--- config.mk ---
export PLATFORM = ihp-sg13g2
export DESIGN_NAME = king_square_finder
export DESIGN_NICKNAME = d
export VERILOG_FILES = /design/src/rtl/king_square_finder.sv
export SDC_FILE = /design/constraint.sdc
export NUM_CORES = 1
export LEC_CHECK = 0
export ABC_AREA = 0
export BUFFER_PORTS_ARGS = -buffer_cell sg13g2_buf_1
export CORE_MARGIN = 30
export CORE_UTILIZATION = 57
export DETAILED_ROUTE_END_ITERATION = 7
export GPL_ROUTABILITY_DRIVEN = 1
export PLACE_DENSITY = 0.9
export RECOVER_POWER = 100
export SLEW_MARGIN = 20
export SYNTH_ARGS = -nofsm -noshare
export SYNTH_HDL_FRONTEND = slang
export SYNTH_SLANG_ARGS = --single-unit
--- constraint.sdc ---
create_clock -name clk -period 2.6 [get_ports clk]
set_input_delay 0.52 -clock clk [delete_from_list [all_inputs] [get_ports clk]]
set_output_delay 0.52 -clock clk [all_outputs]
set_load 0.01 [all_outputs]
--- src/rtl/king_square_finder.sv ---
// Board scanner: finds the lowest-index king of the requested colour and counts all such kings,
// examining LANES squares per cycle from a snapshot latched on start.
package king_square_finder_pkg;
   typedef enum logic {WHITE = 1'b0, BLACK = 1'b1} color_t;
   typedef enum logic [2:0] {
      EMPTY  = 3'd0,
      PAWN   = 3'd1,
      KNIGHT = 3'd2,
      BISHOP = 3'd3,
      ROOK   = 3'd4,
      QUEEN  = 3'd5,
      KING   = 3'd6
   } piece_t;
   typedef struct packed {
      color_t color;
      piece_t piece;
   } fullpiece_t;
endpackage

module king_square_finder
   import king_square_finder_pkg::*;
#(
   parameter int unsigned LANES = 4
) (
   input  logic              clk,
   input  logic              rst,
   input  logic              start,
   input  color_t            playing,
   input  fullpiece_t [63:0] board,
   output logic              busy,
   output logic              done,
   output logic              found,
   output logic [5:0]        kingPosition,
   output logic [6:0]        kingCount,
   output logic              multiKing
);

   localparam logic [1:0] IDLE   = 2'd0;
   localparam logic [1:0] SCAN   = 2'd1;
   localparam logic [1:0] FINISH = 2'd2;

   localparam logic [5:0] LAST_IDX = 6'(64 - LANES);
   localparam logic [5:0] STEP     = 6'(LANES);

   logic [1:0]        state;
   fullpiece_t [63:0] snap;
   color_t            color_q;
   logic [5:0]        idx;

   logic              acc_found;
   logic [5:0]        acc_pos;
   logic [6:0]        acc_cnt;

   logic [LANES-1:0]  match;
   logic              grp_any;
   logic [5:0]        grp_first;
   logic [6:0]        grp_pop;
   logic              nxt_found;
   logic [5:0]        nxt_pos;
   logic [6:0]        nxt_cnt;

   always_comb begin
      match     = '0;
      grp_any   = 1'b0;
      grp_first = '0;
      grp_pop   = '0;
      for (int unsigned i = 0; i < LANES; i++) begin
         match[i] = (snap[idx + 6'(i)].piece == KING) && (snap[idx + 6'(i)].color == color_q);
         if (match[i]) begin
            if (!grp_any) grp_first = idx + 6'(i);
            grp_any = 1'b1;
            grp_pop = grp_pop + 7'd1;
         end
      end
   end

   // An earlier group's hit always wins, so the position only moves while nothing is found yet.
   always_comb begin
      nxt_found = acc_found | grp_any;
      nxt_pos   = acc_found ? acc_pos : (grp_any ? grp_first : 6'd0);
      nxt_cnt   = acc_cnt + grp_pop;
   end

   always_ff @(posedge clk) begin
      if (rst) begin
         state        <= IDLE;
         snap         <= '0;
         color_q      <= WHITE;
         idx          <= '0;
         acc_found    <= 1'b0;
         acc_pos      <= '0;
         acc_cnt      <= '0;
         busy         <= 1'b0;
         done         <= 1'b0;
         found        <= 1'b0;
         kingPosition <= '0;
         kingCount    <= '0;
         multiKing    <= 1'b0;
      end else begin
         case (state)
            IDLE: begin
               done <= 1'b0;
               if (start) begin
                  snap      <= board;
                  color_q   <= playing;
                  idx       <= '0;
                  acc_found <= 1'b0;
                  acc_pos   <= '0;
                  acc_cnt   <= '0;
                  busy      <= 1'b1;
                  state     <= SCAN;
               end
            end
            SCAN: begin
               acc_found <= nxt_found;
               acc_pos   <= nxt_pos;
               acc_cnt   <= nxt_cnt;
               if (idx == LAST_IDX) begin
                  state        <= FINISH;
                  busy         <= 1'b0;
                  done         <= 1'b1;
                  found        <= nxt_found;
                  kingPosition <= nxt_pos;
                  kingCount    <= nxt_cnt;
                  multiKing    <= (nxt_cnt > 7'd1);
               end else begin
                  idx <= idx + STEP;
               end
            end
            FINISH: begin
               done  <= 1'b0;
               state <= IDLE;
            end
            default: begin
               busy  <= 1'b0;
               done  <= 1'b0;
               state <= IDLE;
            end
         endcase
      end
   end

endmodule

# Word-level counts from Yosys, hierarchy flattened
# Cells that the tools add are included.
[word_totals]
out_inout_bits = 17
inputBits = 260
ff_bits = 296
[op_classes]
reduce_logical = 13
bitwise_logic = 3
n_lt_le_gt_ge = 5
eq_ne = 14
muxes = 39
add_sub_neg = 8
[op_table]
columns = ["op", "count"]
rows = [
  ["4-bit binary-select mux with 6-bit select", 4],
  ["6-bit two-way mux", 11],
  ["6-bit by 7-bit less-than comparator with 1-bit output, second input constant", 4],
  ["7-bit two-way mux", 4],
  ["6-bit one-hot mux with 2 select lines", 2],
  ["7-bit by 1-bit adder with 7-bit output, second input constant", 3],
  ["4-bit two-way mux", 4],
  ["7-bit one-hot mux with 2 select lines", 1],
  ["6-bit by 2-bit adder with 6-bit output, second input constant", 2],
  ["3-bit == test, second input constant", 4],
  ["1-bit two-way mux", 8],
  ["2-bit AND reduction", 4],
  ["7-bit adder", 1],
  ["7-bit by 1-bit > comparator with 1-bit output, second input constant", 1],
  ["6-bit by 1-bit adder with 6-bit output, second input constant", 1],
  ["6-bit by 3-bit adder with 6-bit output, second input constant", 1],
  ["6-bit == test, second input constant", 1],
  ["2-bit inequality test, second input constant", 3],
  ["3-bit AND reduction", 2],
  ["1-bit == test", 4],
  ["1-bit logical AND", 4],
  ["2-bit two-way mux", 2],
  ["2-bit one-hot mux with 2 select lines", 1],
  ["1-bit one-hot mux with 3 select lines", 1],
  ["other kinds (8)", 9],
]

# Logic depth before layout (Yosys ltp)
# Gate-level depths: netlist of the first run.
[depth]
depth_word = 14
ltp_mapped = 16
ltp_nobuf = 11

# Worst setup path after synthesis of the first run
# OpenSTA, ideal clock, no wires.
[synth_timing]
path_kind = "register to register"
startpoint = "register idx[3]"
endpoint = "register acc_cnt[6]"
arrival_ns = 2.079
period_less_slack_ns = 2.203
setup_ns = 0.125
slack_ns = 0.397
path_stages_with_launch = 14
t_required_ns = 2.475
path_cell_list = "dfrbpq_1 buf_16 buf_4 mux4_1 mux4_1 xor2_1 or3_1 buf_4 and2_1 a221oi_1 and3_2 and4_2 mux2_2 a21oi_2"
[synth_between]
elab_chain_len = 13
[synth_lines]
columns = ["element", "line_no", "source"]
rows = [
  ["from (decl)", "48", "logic [5:0] idx;"],
  ["from (signal assigned)", "127", "idx <= idx + STEP;"],
  ["4-bit binary-select mux with 6-bit select", "68", "match[i] = (snap[idx + 6'(i)].piece == KING) && (snap[idx + 6'(i)].color == color_q);"],
  ["4-bit two-way mux (not written as such)", "68", ""],
  ["3-bit == test or 1-bit == test (tied branches)", "68", ""],
  ["1-bit logical AND", "68", ""],
  ["1-bit two-way mux", "69", "if (match[i]) begin"],
  ["7-bit by 1-bit adder with 7-bit output", "72", "grp_pop = grp_pop + 7'd1;"],
  ["7-bit two-way mux", "69", ""],
  ["7-bit by 1-bit adder with 7-bit output", "72", ""],
  ["7-bit two-way mux", "69", ""],
  ["7-bit by 1-bit adder with 7-bit output", "72", ""],
  ["7-bit two-way mux *", "69", ""],
  ["7-bit adder *", "81", "nxt_cnt = acc_cnt + grp_pop;"],
  ["7-bit one-hot mux with 2 select lines *", "100", "case (state)"],
  ["to (signal assigned)", "117", "acc_cnt <= nxt_cnt;"],
  ["to (decl)", "52", "logic [6:0] acc_cnt;"],
]
# Mark *: on every way between the ends. The rest lies on a longest branch, timed or not. The select of a mux whose other input is x is not followed.
# A chain may end at the register's enable or synchronous reset.

# Worst setup path in the final report of the first run
[layout_timing]
startpoint = "register idx[2]"
endpoint = "register acc_cnt[6]"
# Same word-level chain as after synthesis.

==> load_flow_metrics.sql, run 1 <==
INSERT INTO impl_metrics (metric_group, metric, value, unit) VALUES
('status', 'status', 'completed', ''),
('critical_path', 'crit_path_cell_trace', 'buf_1 > buf_1 > and2_1 > a221oi_1 > nor3_1 > or4_1 > buf_1 > a21o_1 > a221oi_1 > a221oi_1 > buf_2 > and3_2 > and4_2 > mux2_2 > a21oi_2', ''),
('grt', 'grt-ovfl-total', '0', ''),
('synth', 'cells_after_synthesis', '1625', ''),
('synth', 'yosys.area.top_type', 'sg13g2_dfrbpq_1', ''),
('grt', 'grt_pass1_wl', '104000', 'um'),
('placement', 'number_of_port_buffers', '276', ''),
('critical_path', 'startpoint_type', 'flip-flop', ''),
('synth', 'synthDominantCellAreaShare', '0.540', ''),
('layout', 'antenna-diode-count', '0', ''),
('synth', 'synth.cell_area', '26700', 'um2'),
('routing', 'vias_per_cell', '6.10', ''),
('layout', 'nNetsFinal', '2562', ''),
('critical_path', 'cp_data_arrival_time', '2.76', 'ns'),
('placement', 'dpl-instance-area', '30900', 'um2'),
('placement', 'half_perimeter_wire_length_after_detailed_placement', '55800', 'um'),
('layout', 'design_area', '32900', 'um2'),
('routing', 'drt_iter0_markers', '1092', ''),
('grt', 'grt_util_all_layers', '0.119', ''),
('clock_tree', 'cts_clk_pin_slew_worst_paths', '0.03', 'ns'),
('sta', 'skew_final', '0.0121', 'ns'),
('sta', 'timing_hold_violations_final', '0', ''),
('sta', 'fmaxAchievable', '0.388', 'GHz'),
('sta', 'timing.slew.headroom', '0.717', ''),
('power', 'leakage', '1050', 'nW'),
('clock_tree', 'worst_skew_pair.late_latency', '0.31', 'ns'),
('die', 'placementRows', '57', ''),
('worst_hold_path', 'worst_hold_path_type', 'reg -> reg', ''),
('sta', 'setup_viol', '0', ''),
('sta', 'maxSlewViolCount', '0', ''),
('critical_path', 'critPathSlowestCell', 'sg13g2_dfrbpq_1', ''),
('synth', 'yosys.cell_types.count', '42', ''),
('synth', 'synth.top_cells.by_area', 'sg13g2_dfrbpq_1 (54%), sg13g2_nand2_1 (15%), sg13g2_a21oi_1 (9.7%), sg13g2_buf_1 (2.7%), sg13g2_nor2b_1 (2.6%)', ''),
('die', 'initial_standard_cell_utilization_of_the_core', '0.573', ''),
('die', 'core_area', '46500', 'um2'),
('sta', 'fin_crit_sh', '0.992', ''),
('sta', 'tightestPinTransition', '0.709', 'ns'),
('grt', 'via_count_of_the_first_global_routing_pass', '13600', ''),
('critical_path', 'critPathRequiredTime', '2.78', 'ns'),
('routing', 'detailed_route_wl', '70700', 'um'),
('die', 'floorplan.die.height', '276', 'um'),
('clock_tree', 'ctsHtreeMaxLevel', '3', ''),
('die', 'tap-cell-count', '0', ''),
('clock_tree', 'cts_tree', 'done', ''),
('sta', 'layout_min_cycle_time', '2.58', 'ns'),
('synth', 'synth_common_cells', 'sg13g2_nand2_1 (544), sg13g2_dfrbpq_1 (294), sg13g2_a21oi_1 (284), sg13g2_buf_1 (100), sg13g2_nor2b_1 (75)', ''),
('synth', 'postSynth.topFlopCell', 'sg13g2_dfrbpq_1', ''),
('placement', 'rd_place_congestion', '0.583', ''),
('clock_tree', 'clk_root_buffer_cell', 'sg13g2_buf_8', ''),
('synth', 'yosysWarnings', '1', ''),
('critical_path', 'cp_max_fo', '8', ''),
('clock_tree', 'cts_buffers', '46', ''),
('power', 'total_power', '11.1', 'mW'),
('critical_path', 'slowest_delay', '0.23', 'ns'),
('power', 'vdd_ir_drop_max', '9.18', 'mV'),
('layout', 'area_growth', '23.5', '%'),
('routing', 'wirelength_per_cell', '30.7', 'um'),
('critical_path', 'path_class', 'reg -> reg', ''),
('sta', 'pins_over_their_fanout_limit', '0', ''),
('grt', 'grt_antenna_before_repair', '0', ''),
('synth', 'synth-seq-cells', '294', ''),
('die', 'fp.dieArea', '76300', 'um2'),
('run', 'cap_violations', '0', ''),
('clock_tree', 'clock_tree.buffer_depth', '3', ''),
('synth', 'synth_most_common_cell', 'sg13g2_nand2_1', ''),
('routing', 'drtAntennaViolNets', '0', ''),
('sta', 'hold_slack', '0.295', 'ns'),
('grt', 'largest_net_degree_at_the_start_of_global_routing', '9', ''),
('routing', 'drtPass1Iterations', '5', ''),
('routing', 'post-route-drc-count', '0', ''),
('die', 'die-width', '276', 'um'),
('synth', 'syn_avg_cell_area', '16.4', 'um2'),
('routing', 'detailroute.via_count', '14000', ''),
('die', 'pin_count', '277', ''),
('critical_path', 'crit_path_end_kind', 'flip-flop', ''),
('power', 'power_per_cell_area', '337', 'nW/um2'),
('layout', 'post_route_cells_drive_above_1_share', '0.0399', ''),
('synth', 'portion_of_the_post_synthesis_area_used_by_sequential_elements', '0.540', ''),
('clock_tree', 'cts.sink_count', '294', '');
## sequential cells by signal, indices dropped and copies added, names as in the netlist, 2 cells and up
name          count
state             2
kingPosition      6
snap            256
acc_pos           6
idx               4
acc_cnt           7
kingCount         7
## cell usage in the layout (no fill, tap or decap), types with 3 or more instances in the layout
| cell | count |
|---|---|
| sg13g2_a21o_1 | 4 |
| sg13g2_a21oi_1 | 284 |
| sg13g2_a221oi_1 | 33 |
| sg13g2_a22oi_1 | 13 |
| sg13g2_and2_1 | 31 |
| sg13g2_and4_1 | 3 |
| sg13g2_buf_1 | 449 |
| sg13g2_buf_16 | 40 |
| sg13g2_buf_2 | 14 |
| sg13g2_buf_8 | 12 |
| sg13g2_dfrbpq_1 | 294 |
| sg13g2_inv_1 | 19 |
| sg13g2_inv_2 | 4 |
| sg13g2_mux2_1 | 9 |
| sg13g2_mux2_2 | 9 |
| sg13g2_mux4_1 | 17 |
| sg13g2_nand2_1 | 543 |
| sg13g2_nand2b_1 | 10 |
| sg13g2_nand3_1 | 8 |
| sg13g2_nand3b_1 | 10 |
| sg13g2_nand4_1 | 11 |
| sg13g2_nor2_1 | 39 |
| sg13g2_nor2b_1 | 75 |
| sg13g2_nor3_1 | 18 |
| sg13g2_nor4_1 | 3 |
| sg13g2_o21ai_1 | 23 |
| sg13g2_or4_1 | 5 |
| sg13g2_tiehi | 294 |
| sg13g2_xnor2_1 | 12 |
| sg13g2_xor2_1 | 3 |
## metal layers
metal | vias up | GRT usage | wire, um
Metal1 | 6748 | - | -
Metal5 | - | 0 | 36
Metal3 | 765 | 0.170 | 28800
Metal2 | 6526 | 0.306 | 35100
Metal4 | 8 | 0.0157 | 6750
## power by group
part | internal [mW] | total [mW] | switching, mW
combinational | 0.288 | 0.792 | 0.504
sequential | 6.41 | 6.51 | 0.0962
clock | 2.48 | 3.80 | 1.32
total | 9.19 | 11.1 | 1.92
## cells by family (layout without fill, tap and decap cells)
group,Yosys count,in the layout,share of synthesized area
buffers and inverters,153,539,0.0562
AND/OR/NAND/NOR,769,769,0.228
XOR/XNOR,15,15,0.00817
flip-flops,294,294,0.540
multiplexers,35,35,0.0372
AO/OA/AOI/OAI,358,358,0.130
other,1,294,0.000272
## critical path: cells and delay by family (launching register included)
kind | cells | cell delay, ns
AO/OA/AOI/OAI | 5 | 0.46
AND/OR/NAND/NOR | 5 | 0.95
buffers and inverters | 4 | 0.62
flip-flops | 1 | 0.23
multiplexers | 1 | 0.19
## path summary, 6_finish.rpt
path                     startpoint  cells past startpoint  slack (ns)                 endpoint
min          snap[110]$_SDFFE_PP0P_                      2        0.29   snap[110]$_SDFFE_PP0P_
max reg2reg     idx[2]$_SDFFE_PP0P_                     15        0.02  acc_cnt[6]$_SDFFE_PP0P_
min reg2reg  snap[110]$_SDFFE_PP0P_                      2        0.29   snap[110]$_SDFFE_PP0P_
max             idx[2]$_SDFFE_PP0P_                     15        0.02  acc_cnt[6]$_SDFFE_PP0P_
## metrics by stage
step / TNS (ns) / util / cells / worst slack, ns
detailed placement: 0 / 0.664 / 2246 / 0.0886
floorplan: 0 / - / 1918 / 0.397
global route: -0.0740 / 0.707 / 2304 / -0.0474
CTS: 0 / 0.708 / 2296 / 0.0248
finish: 0 / 0.707 / 2304 / 0.0212
global placement: 0 / 0.664 / 2246 / 0.224
## cell type report
class / instances / area (um2)
Clock inverter: 1 / 7.26
Fill cell: 2048 / 13600
Clock buffer: 49 / 2030
Sequential cell: 294 / 14400
Multi-Input combinational cell: 1177 / 10800
Tie cell: 294 / 2130
Timing Repair Buffer: 467 / 3470
Inverter: 22 / 125
## what timing repair did
action                     CTS  global route
setup endpoints to repair    0            14
hold buffers                 0             0
setup buffers                0             8
gates resized for setup      0             6
Power figures use the tool's default switching activity.
==> inputs of run 2 (changes only) <==
CELL_PAD_IN_SITES_DETAIL_PLACEMENT = 1   (was default)
CELL_PAD_IN_SITES_GLOBAL_PLACEMENT = 1   (was default)
CORE_UTILIZATION = 45   (was 57)
PLACE_DENSITY = 0.89   (was 0.9)
==> load_flow_metrics.sql, run 2 (synthesized netlist as in run 1, its figures left out) <==
INSERT INTO impl_metrics (metric_group, metric, value, unit) VALUES
('status', 'status', 'completed', ''),
('routing', 'vias_per_cell', '5.81', ''),
('placement', 'half_perimeter_wire_length_after_detailed_placement', '60800', 'um'),
('clock_tree', 'cts_tree', 'done', ''),
('routing', 'detailroute.via_count', '13400', ''),
('die', 'placementRows', '64', ''),
('grt', 'grt_antenna_before_repair', '1', ''),
('clock_tree', 'cts_buffers', '46', ''),
('die', 'initial_standard_cell_utilization_of_the_core', '0.454', ''),
('worst_hold_path', 'worst_hold_path_type', 'reg -> reg', ''),
('placement', 'dpl-instance-area', '30900', 'um2'),
('layout', 'reg.largest.list', 'snap: 256 flops, acc_cnt: 7 flops, kingCount: 7 flops', ''),
('sta', 'skew_final', '0.00733', 'ns'),
('routing', 'post-route-drc-count', '0', ''),
('critical_path', 'cp_data_arrival_time', '2.71', 'ns'),
('clock_tree', 'worst_skew_pair.late_latency', '0.31', 'ns'),
('layout', 'design_area', '33000', 'um2'),
('sta', 'tightestPinTransition', '0.401', 'ns'),
('grt', 'via_count_of_the_first_global_routing_pass', '14000', ''),
('sta', 'fin_crit_sh', '0.971', ''),
('sta', 'timing_hold_violations_final', '0', ''),
('grt', 'grt-ovfl-total', '0', ''),
('power', 'vdd_ir_drop_max', '7.43', 'mV'),
('routing', 'routed-wl-metal3', '30700', 'um'),
('die', 'floorplan.die.height', '303', 'um'),
('layout', 'layout_common_cells', 'sg13g2_nand2_1 (544), sg13g2_buf_1 (454), sg13g2_dfrbpq_1 (294), sg13g2_tiehi (294), sg13g2_a21oi_1 (284)', ''),
('sta', 'fmaxAchievable', '0.396', 'GHz'),
('layout', 'largest_reg_flops', '256', ''),
('clock_tree', 'clk_root_buffer_cell', 'sg13g2_buf_8', ''),
('clock_tree', 'cts_hold_buffers', '0', ''),
('clock_tree', 'ctsHtreeMaxLevel', '3', ''),
('sta', 'maxSlewViolCount', '0', ''),
('critical_path', 'cp_max_fo', '8', ''),
('layout', 'area_growth', '23.8', '%'),
('sta', 'pins_over_their_fanout_limit', '0', ''),
('layout', 'antenna-diode-count', '0', ''),
('layout', 'nNetsFinal', '2572', ''),
('sta', 'final_ws_setup', '0.0742', 'ns'),
('placement', 'dpl_worst_slack', '0.0538', 'ns'),
('power', 'leakage', '1510', 'nW'),
('layout', 'max_flop_register', 'snap', ''),
('critical_path', 'crit_path_end_kind', 'flip-flop', ''),
('clock_tree', 'cts.sink_count', '294', ''),
('sta', 'setup_total_negative_slack', '0', 'ns'),
('sta', 'layout_min_cycle_time', '2.53', 'ns'),
('clock_tree', 'cts_clk_pin_slew_worst_paths', '0.03', 'ns'),
('critical_path', 'path_class', 'reg -> reg', ''),
('clock_tree', 'clock_tree.buffer_depth', '3', ''),
('grt', 'grt_util_all_layers', '0.102', ''),
('routing', 'wirelength_per_cell', '31.9', 'um'),
('placement', 'rd_place_congestion', '0.560', ''),
('grt', 'largest_net_degree_at_the_start_of_global_routing', '9', ''),
('die', 'die-width', '303', 'um'),
('die', 'pin_count', '277', ''),
('layout', 'count_of_fill_cells_added_during_filler_insertion', '4090', ''),
('layout', 'post_route_cells_drive_above_1_share', '0.0415', ''),
('layout', 'layout_commonest_cell', 'sg13g2_nand2_1', ''),
('run', 'cap_violations', '0', ''),
('sta', 'hold_slack', '0.294', 'ns'),
('routing', 'drtPass1Iterations', '5', ''),
('sta', 'setup_viol', '0', ''),
('routing', 'drt_iter0_markers', '1011', ''),
('routing', 'detailed_route_wl', '73900', 'um'),
('die', 'tap-cell-count', '0', ''),
('critical_path', 'startpoint_type', 'flip-flop', ''),
('placement', 'number_of_port_buffers', '276', ''),
('grt', 'grt_pass1_wl', '108000', 'um'),
('power', 'power_per_cell_area', '337', 'nW/um2'),
('routing', 'top_layer_used', 'Metal5', ''),
('routing', 'wl_metal4', '2190', 'um'),
('critical_path', 'critPathRequiredTime', '2.79', 'ns'),
('sta', 'timing.slew.headroom', '0.840', ''),
('die', 'fp.dieArea', '92000', 'um2'),
('routing', 'detail_route.wirelength.metal2', '40900', 'um'),
('power', 'total_power', '11.1', 'mW'),
('routing', 'drtAntennaViolNets', '0', ''),
('die', 'core_area', '58800', 'um2');
[run 2: stage by stage]
step / cells / utilization
3_3_place_gp: 2255 / 0.526
3_5_place_dp: 2255 / 0.526
5_1_grt: 2314 / 0.562
4_1_cts: 2305 / 0.561
6_report: 2314 / 0.562
2_1_floorplan: 1918 / -
[run 2: path summary, 6_finish.rpt]
check | cells past startpoint | slack [ns] | end | from
max | 16 | 0.07 | multiKing$_SDFFE_PP0P_ | idx[3]$_SDFFE_PP0P_
min | 2 | 0.29 | snap[48]$_SDFFE_PP0P_ | snap[48]$_SDFFE_PP0P_
max reg2reg | 16 | 0.07 | multiKing$_SDFFE_PP0P_ | idx[3]$_SDFFE_PP0P_
min reg2reg | 2 | 0.29 | snap[48]$_SDFFE_PP0P_ | snap[48]$_SDFFE_PP0P_
[run 2: critical path, cell delays in order (launching register included)]
cell and delay, ns:
sg13g2_dfrbpq_1 0.22, sg13g2_buf_8 0.12, sg13g2_buf_2 0.12, sg13g2_buf_2 0.11, sg13g2_and2_1 0.12, sg13g2_a221oi_1 0.11, sg13g2_o21ai_1 0.17, sg13g2_a221oi_1 0.17
sg13g2_or3_1 0.20, sg13g2_buf_2 0.11, sg13g2_or4_1 0.30, sg13g2_buf_2 0.12, sg13g2_xor2_1 0.11, sg13g2_xnor2_1 0.13, sg13g2_buf_2 0.11, sg13g2_nor3_1 0.10
sg13g2_a21oi_1 0.08
[run 2: layer usage]
layer	vias to the layer above	GRT usage
Metal1	6764	-
Metal2	6380	0.267
Metal3	293	0.150
Metal4	6	0.00414
Metal5	-	0
[run 2: report_power, final]
part / internal [mW] / switching (mW) / total [mW]
registers: 6.41 / 0.0949 / 6.51
clock network: 2.48 / 1.34 / 3.82
logic: 0.287 / 0.499 / 0.787
[run 2: what timing repair did]
| item | CTS | global route |
|---|---|---|
| endpoints found under the setup margin | 0 | 12 |
| setup buffers | 0 | 9 |
| resized for setup | 0 | 7 |
[run 2: final cells by class]
cell class	count	area [um2]	share of cell area
multi-input combinational	1177	10800	0.326
inverter	22	125	0.00379
clock buffer	49	2030	0.0614
clock inverter	1	7.26	0.000220
timing repair buffer	477	3550	0.108
sequential	294	14400	0.436
tie	294	2130	0.0647
==> inputs of run 3 (changes only) <==
BUFFER_PORTS_ARGS = default   (was -buffer_cell sg13g2_buf_1)
CORE_UTILIZATION = 50   (was 45)
DONT_BUFFER_PORTS = 1   (was default)
PLACE_DENSITY = 0.9   (was 0.89)
==> load_flow_metrics.sql, run 3 (synthesized netlist as in run 1, its figures left out) <==
INSERT INTO impl_metrics (metric_group, metric, value, unit) VALUES
('critical_path', 'cp_max_fo', '7', ''),
('sta', 'setup_total_negative_slack', '0', 'ns'),
('layout', 'max_flop_register', 'snap', ''),
('placement', 'post-place-cells', '1921', ''),
('layout', 'layout_commonest_cell', 'sg13g2_nand2_1', ''),
('die', 'core_area', '53100', 'um2'),
('clock_tree', 'cts_clk_pin_slew_worst_paths', '0.03', 'ns'),
('sta', 'timing_hold_violations_final', '0', ''),
('routing', 'detail_route.wirelength.metal2', '36800', 'um'),
('critical_path', 'path_class', 'reg -> reg', ''),
('critical_path', 'timing.critical_path.from', 'idx[4]$_SDFFE_PP0P_', ''),
('grt', 'grt-ovfl-total', '0', ''),
('critical_path', 'r2r_start', 'idx[4]$_SDFFE_PP0P_', ''),
('sta', 'pins_over_their_fanout_limit', '0', ''),
('worst_hold_path', 'worst_hold_path_type', 'reg -> reg', ''),
('die', 'tap-cell-count', '0', ''),
('routing', 'post-route-drc-count', '0', ''),
('sta', 'tightestPinTransition', '0.409', 'ns'),
('power', 'power_per_cell_area', '359', 'nW/um2'),
('sta', 'fin_crit_sh', '0.942', ''),
('routing', 'wl_metal4', '2140', 'um'),
('die', 'initial_standard_cell_utilization_of_the_core', '0.502', ''),
('sta', 'timing.slew.headroom', '0.837', ''),
('critical_path', 'timing.reg2reg.setup_slack', '0.15', 'ns'),
('run', 'cap_violations', '0', ''),
('placement', 'number_of_port_buffers', '0', ''),
('sta', 'setup_viol', '0', ''),
('power', 'p_int', '9.11', 'mW'),
('critical_path', 'critPathRequiredTime', '2.78', 'ns'),
('clock_tree', 'clock_tree.buffer_depth', '3', ''),
('routing', 'vias_per_cell', '6.06', ''),
('die', 'placementRows', '61', ''),
('power', 'p_switching', '1.84', 'mW'),
('clock_tree', 'ctsHtreeMaxLevel', '3', ''),
('critical_path', 'startpoint_type', 'flip-flop', ''),
('clock_tree', 'worst_skew_pair.late_latency', '0.31', 'ns'),
('critical_path', 'critPathCapture', 'acc_cnt[6]$_SDFFE_PP0P_', ''),
('clock_tree', 'cts_hold_buffers', '0', ''),
('layout', 'largest_reg_flops', '256', ''),
('power', 'vdd_ir_drop_max', '5.86', 'mV'),
('sta', 'layout_min_cycle_time', '2.45', 'ns'),
('placement', 'dpl_worst_slack', '0.0806', 'ns'),
('grt', 'via_count_of_the_first_global_routing_pass', '12600', ''),
('routing', 'wirelength_per_cell', '34.8', 'um'),
('layout', 'nNetsFinal', '2231', ''),
('routing', 'detailroute.via_count', '11900', ''),
('placement', 'rd_place_congestion', '0.576', ''),
('power', 'seqPwrFrac', '0.594', ''),
('layout', 'finalNonFillerCells', '1973', ''),
('layout', 'antenna-diode-count', '0', ''),
('placement', 'half_perimeter_wire_length_after_detailed_placement', '55400', 'um'),
('power', 'comb_power_share', '0.058', ''),
('layout', 'layout_common_cells', 'sg13g2_nand2_1 (544), sg13g2_dfrbpq_1 (294), sg13g2_tiehi (294)', ''),
('clock_tree', 'cts_buffers', '46', ''),
('routing', 'drt_iter0_markers', '820', ''),
('clock_tree', 'cts.sink_count', '294', ''),
('critical_path', 'cp_data_arrival_time', '2.63', 'ns'),
('routing', 'routed-wl-metal3', '29600', 'um'),
('clock_tree', 'clk_root_buffer_cell', 'sg13g2_buf_8', ''),
('critical_path', 'crit_path_end_kind', 'flip-flop', ''),
('layout', 'area_growth', '14.6', '%'),
('grt', 'grt_util_all_layers', '0.105', ''),
('layout', 'reg.largest.list', 'snap: 256 flops, acc_cnt: 7 flops, kingCount: 7 flops', ''),
('grt', 'largest_net_degree_at_the_start_of_global_routing', '286', ''),
('die', 'die-width', '291', 'um'),
('critical_path', 'worst_r2r_path_depth', '13', ''),
('clock_tree', 'cts_tree', 'done', ''),
('sta', 'fmaxAchievable', '0.408', 'GHz'),
('status', 'status', 'completed', ''),
('sta', 'rsz0062_at_grt', 'yes', ''),
('routing', 'detailed_route_wl', '68600', 'um'),
('grt', 'grt_antenna_before_repair', '0', ''),
('power', 'leakage', '1360', 'nW'),
('sta', 'maxSlewViolCount', '0', ''),
('die', 'floorplan.die.height', '291', 'um'),
('routing', 'drtPass1Iterations', '5', ''),
('power', 'p_clk_frac', '0.349', ''),
('die', 'fp.dieArea', '84600', 'um2'),
('critical_path', 'crit-reg2reg-capture', 'acc_cnt[6]$_SDFFE_PP0P_', ''),
('sta', 'skew_final', '0.0145', 'ns'),
('routing', 'drtAntennaViolNets', '0', ''),
('sta', 'final_ws_setup', '0.150', 'ns'),
('die', 'pin_count', '277', ''),
('layout', 'post_route_cells_drive_above_1_share', '0.0451', ''),
('power', 'sw_frac_of_total', '0.168', ''),
('grt', 'grt_pass1_wl', '100000', 'um');
## run 3: cell count changes in the layout (fill, tap and decap cells not counted)
cell | before | now
sg13g2_buf_1 | 454 | 120
sg13g2_buf_2 | 20 | 8
sg13g2_buf_8 | 12 | 14
sg13g2_buf_4 | 0 | 3
## run 3: worst min-delay path by stage
stage	start	end	slack (ns)	cells after the start
floorplan	snap[12]$_SDFFE_PP0P_	snap[12]$_SDFFE_PP0P_	0.28	2
global placement	snap[122]$_SDFFE_PP0P_	snap[122]$_SDFFE_PP0P_	0.28	2
detailed placement	snap[150]$_SDFFE_PP0P_	snap[150]$_SDFFE_PP0P_	0.29	2
CTS	board[48]	snap[48]$_SDFFE_PP0P_	0.29	2
global route	board[184]	snap[184]$_SDFFE_PP0P_	0.28	2
finish	snap[193]$_SDFFE_PP0P_	snap[193]$_SDFFE_PP0P_	0.29	2
## run 3: final cells by class
cell class,count,area (um2)
Tie cell,294,2130
Sequential cell,294,14400
Multi-Input combinational cell,1177,10800
Clock inverter,1,7.26
Inverter,22,125
Timing Repair Buffer,136,1100
Fill cell,3520,22600
Clock buffer,49,2030
## run 3: metrics by stage
| step | instance area [um2] | hold WS, ns | utilization | power (mW) |
|---|---|---|---|---|
| after CTS | 30500 | 0.287 | 0.575 | 11.0 |
| after global routing | 30600 | 0.279 | 0.575 | 11.2 |
| after floorplan | 28800 | 0.275 | - | 6.99 |
| after global placement | 28500 | 0.283 | 0.537 | 7.13 |
| final | 30600 | 0.294 | 0.575 | 11.0 |
| after detailed placement | 28500 | 0.290 | 0.537 | 7.17 |
## run 3: timing repair
item                                   CTS  global route
resized for setup                        0             2
setup endpoints to repair                0            11
endpoints found under the hold margin    0             0
setup buffers                            0             2
## run 3: power groups by stage
stage                     sequential [mW]  combinational [mW]  clock, mW
after floorplan                      6.51               0.480          0
after global placement               6.55               0.584          0
after detailed placement             6.55               0.615          0
after CTS                            6.51               0.624       3.84
after global routing                 6.52               0.715       3.99
final                                6.51               0.634       3.82
## run 3: worst max-delay path, cell delays in order (launching register included)
cell and delay [ns]:
sg13g2_dfrbpq_1 0.24, sg13g2_buf_1 0.19, sg13g2_buf_1 0.16, sg13g2_and2_1 0.11, sg13g2_a221oi_1 0.08, sg13g2_nor3_1 0.21
sg13g2_or4_1 0.19, sg13g2_nand2_2 0.07, sg13g2_buf_1 0.14, sg13g2_or4_1 0.30, sg13g2_nand4_1 0.14, sg13g2_and4_2 0.23
sg13g2_mux2_2 0.19, sg13g2_a21oi_2 0.06
## run 3: routing by layer
metal   global-route usage  share of wire
Metal3               0.158           0.43
Metal5                   0        0.00058
Metal2               0.268           0.54
Metal4             0.00474          0.031
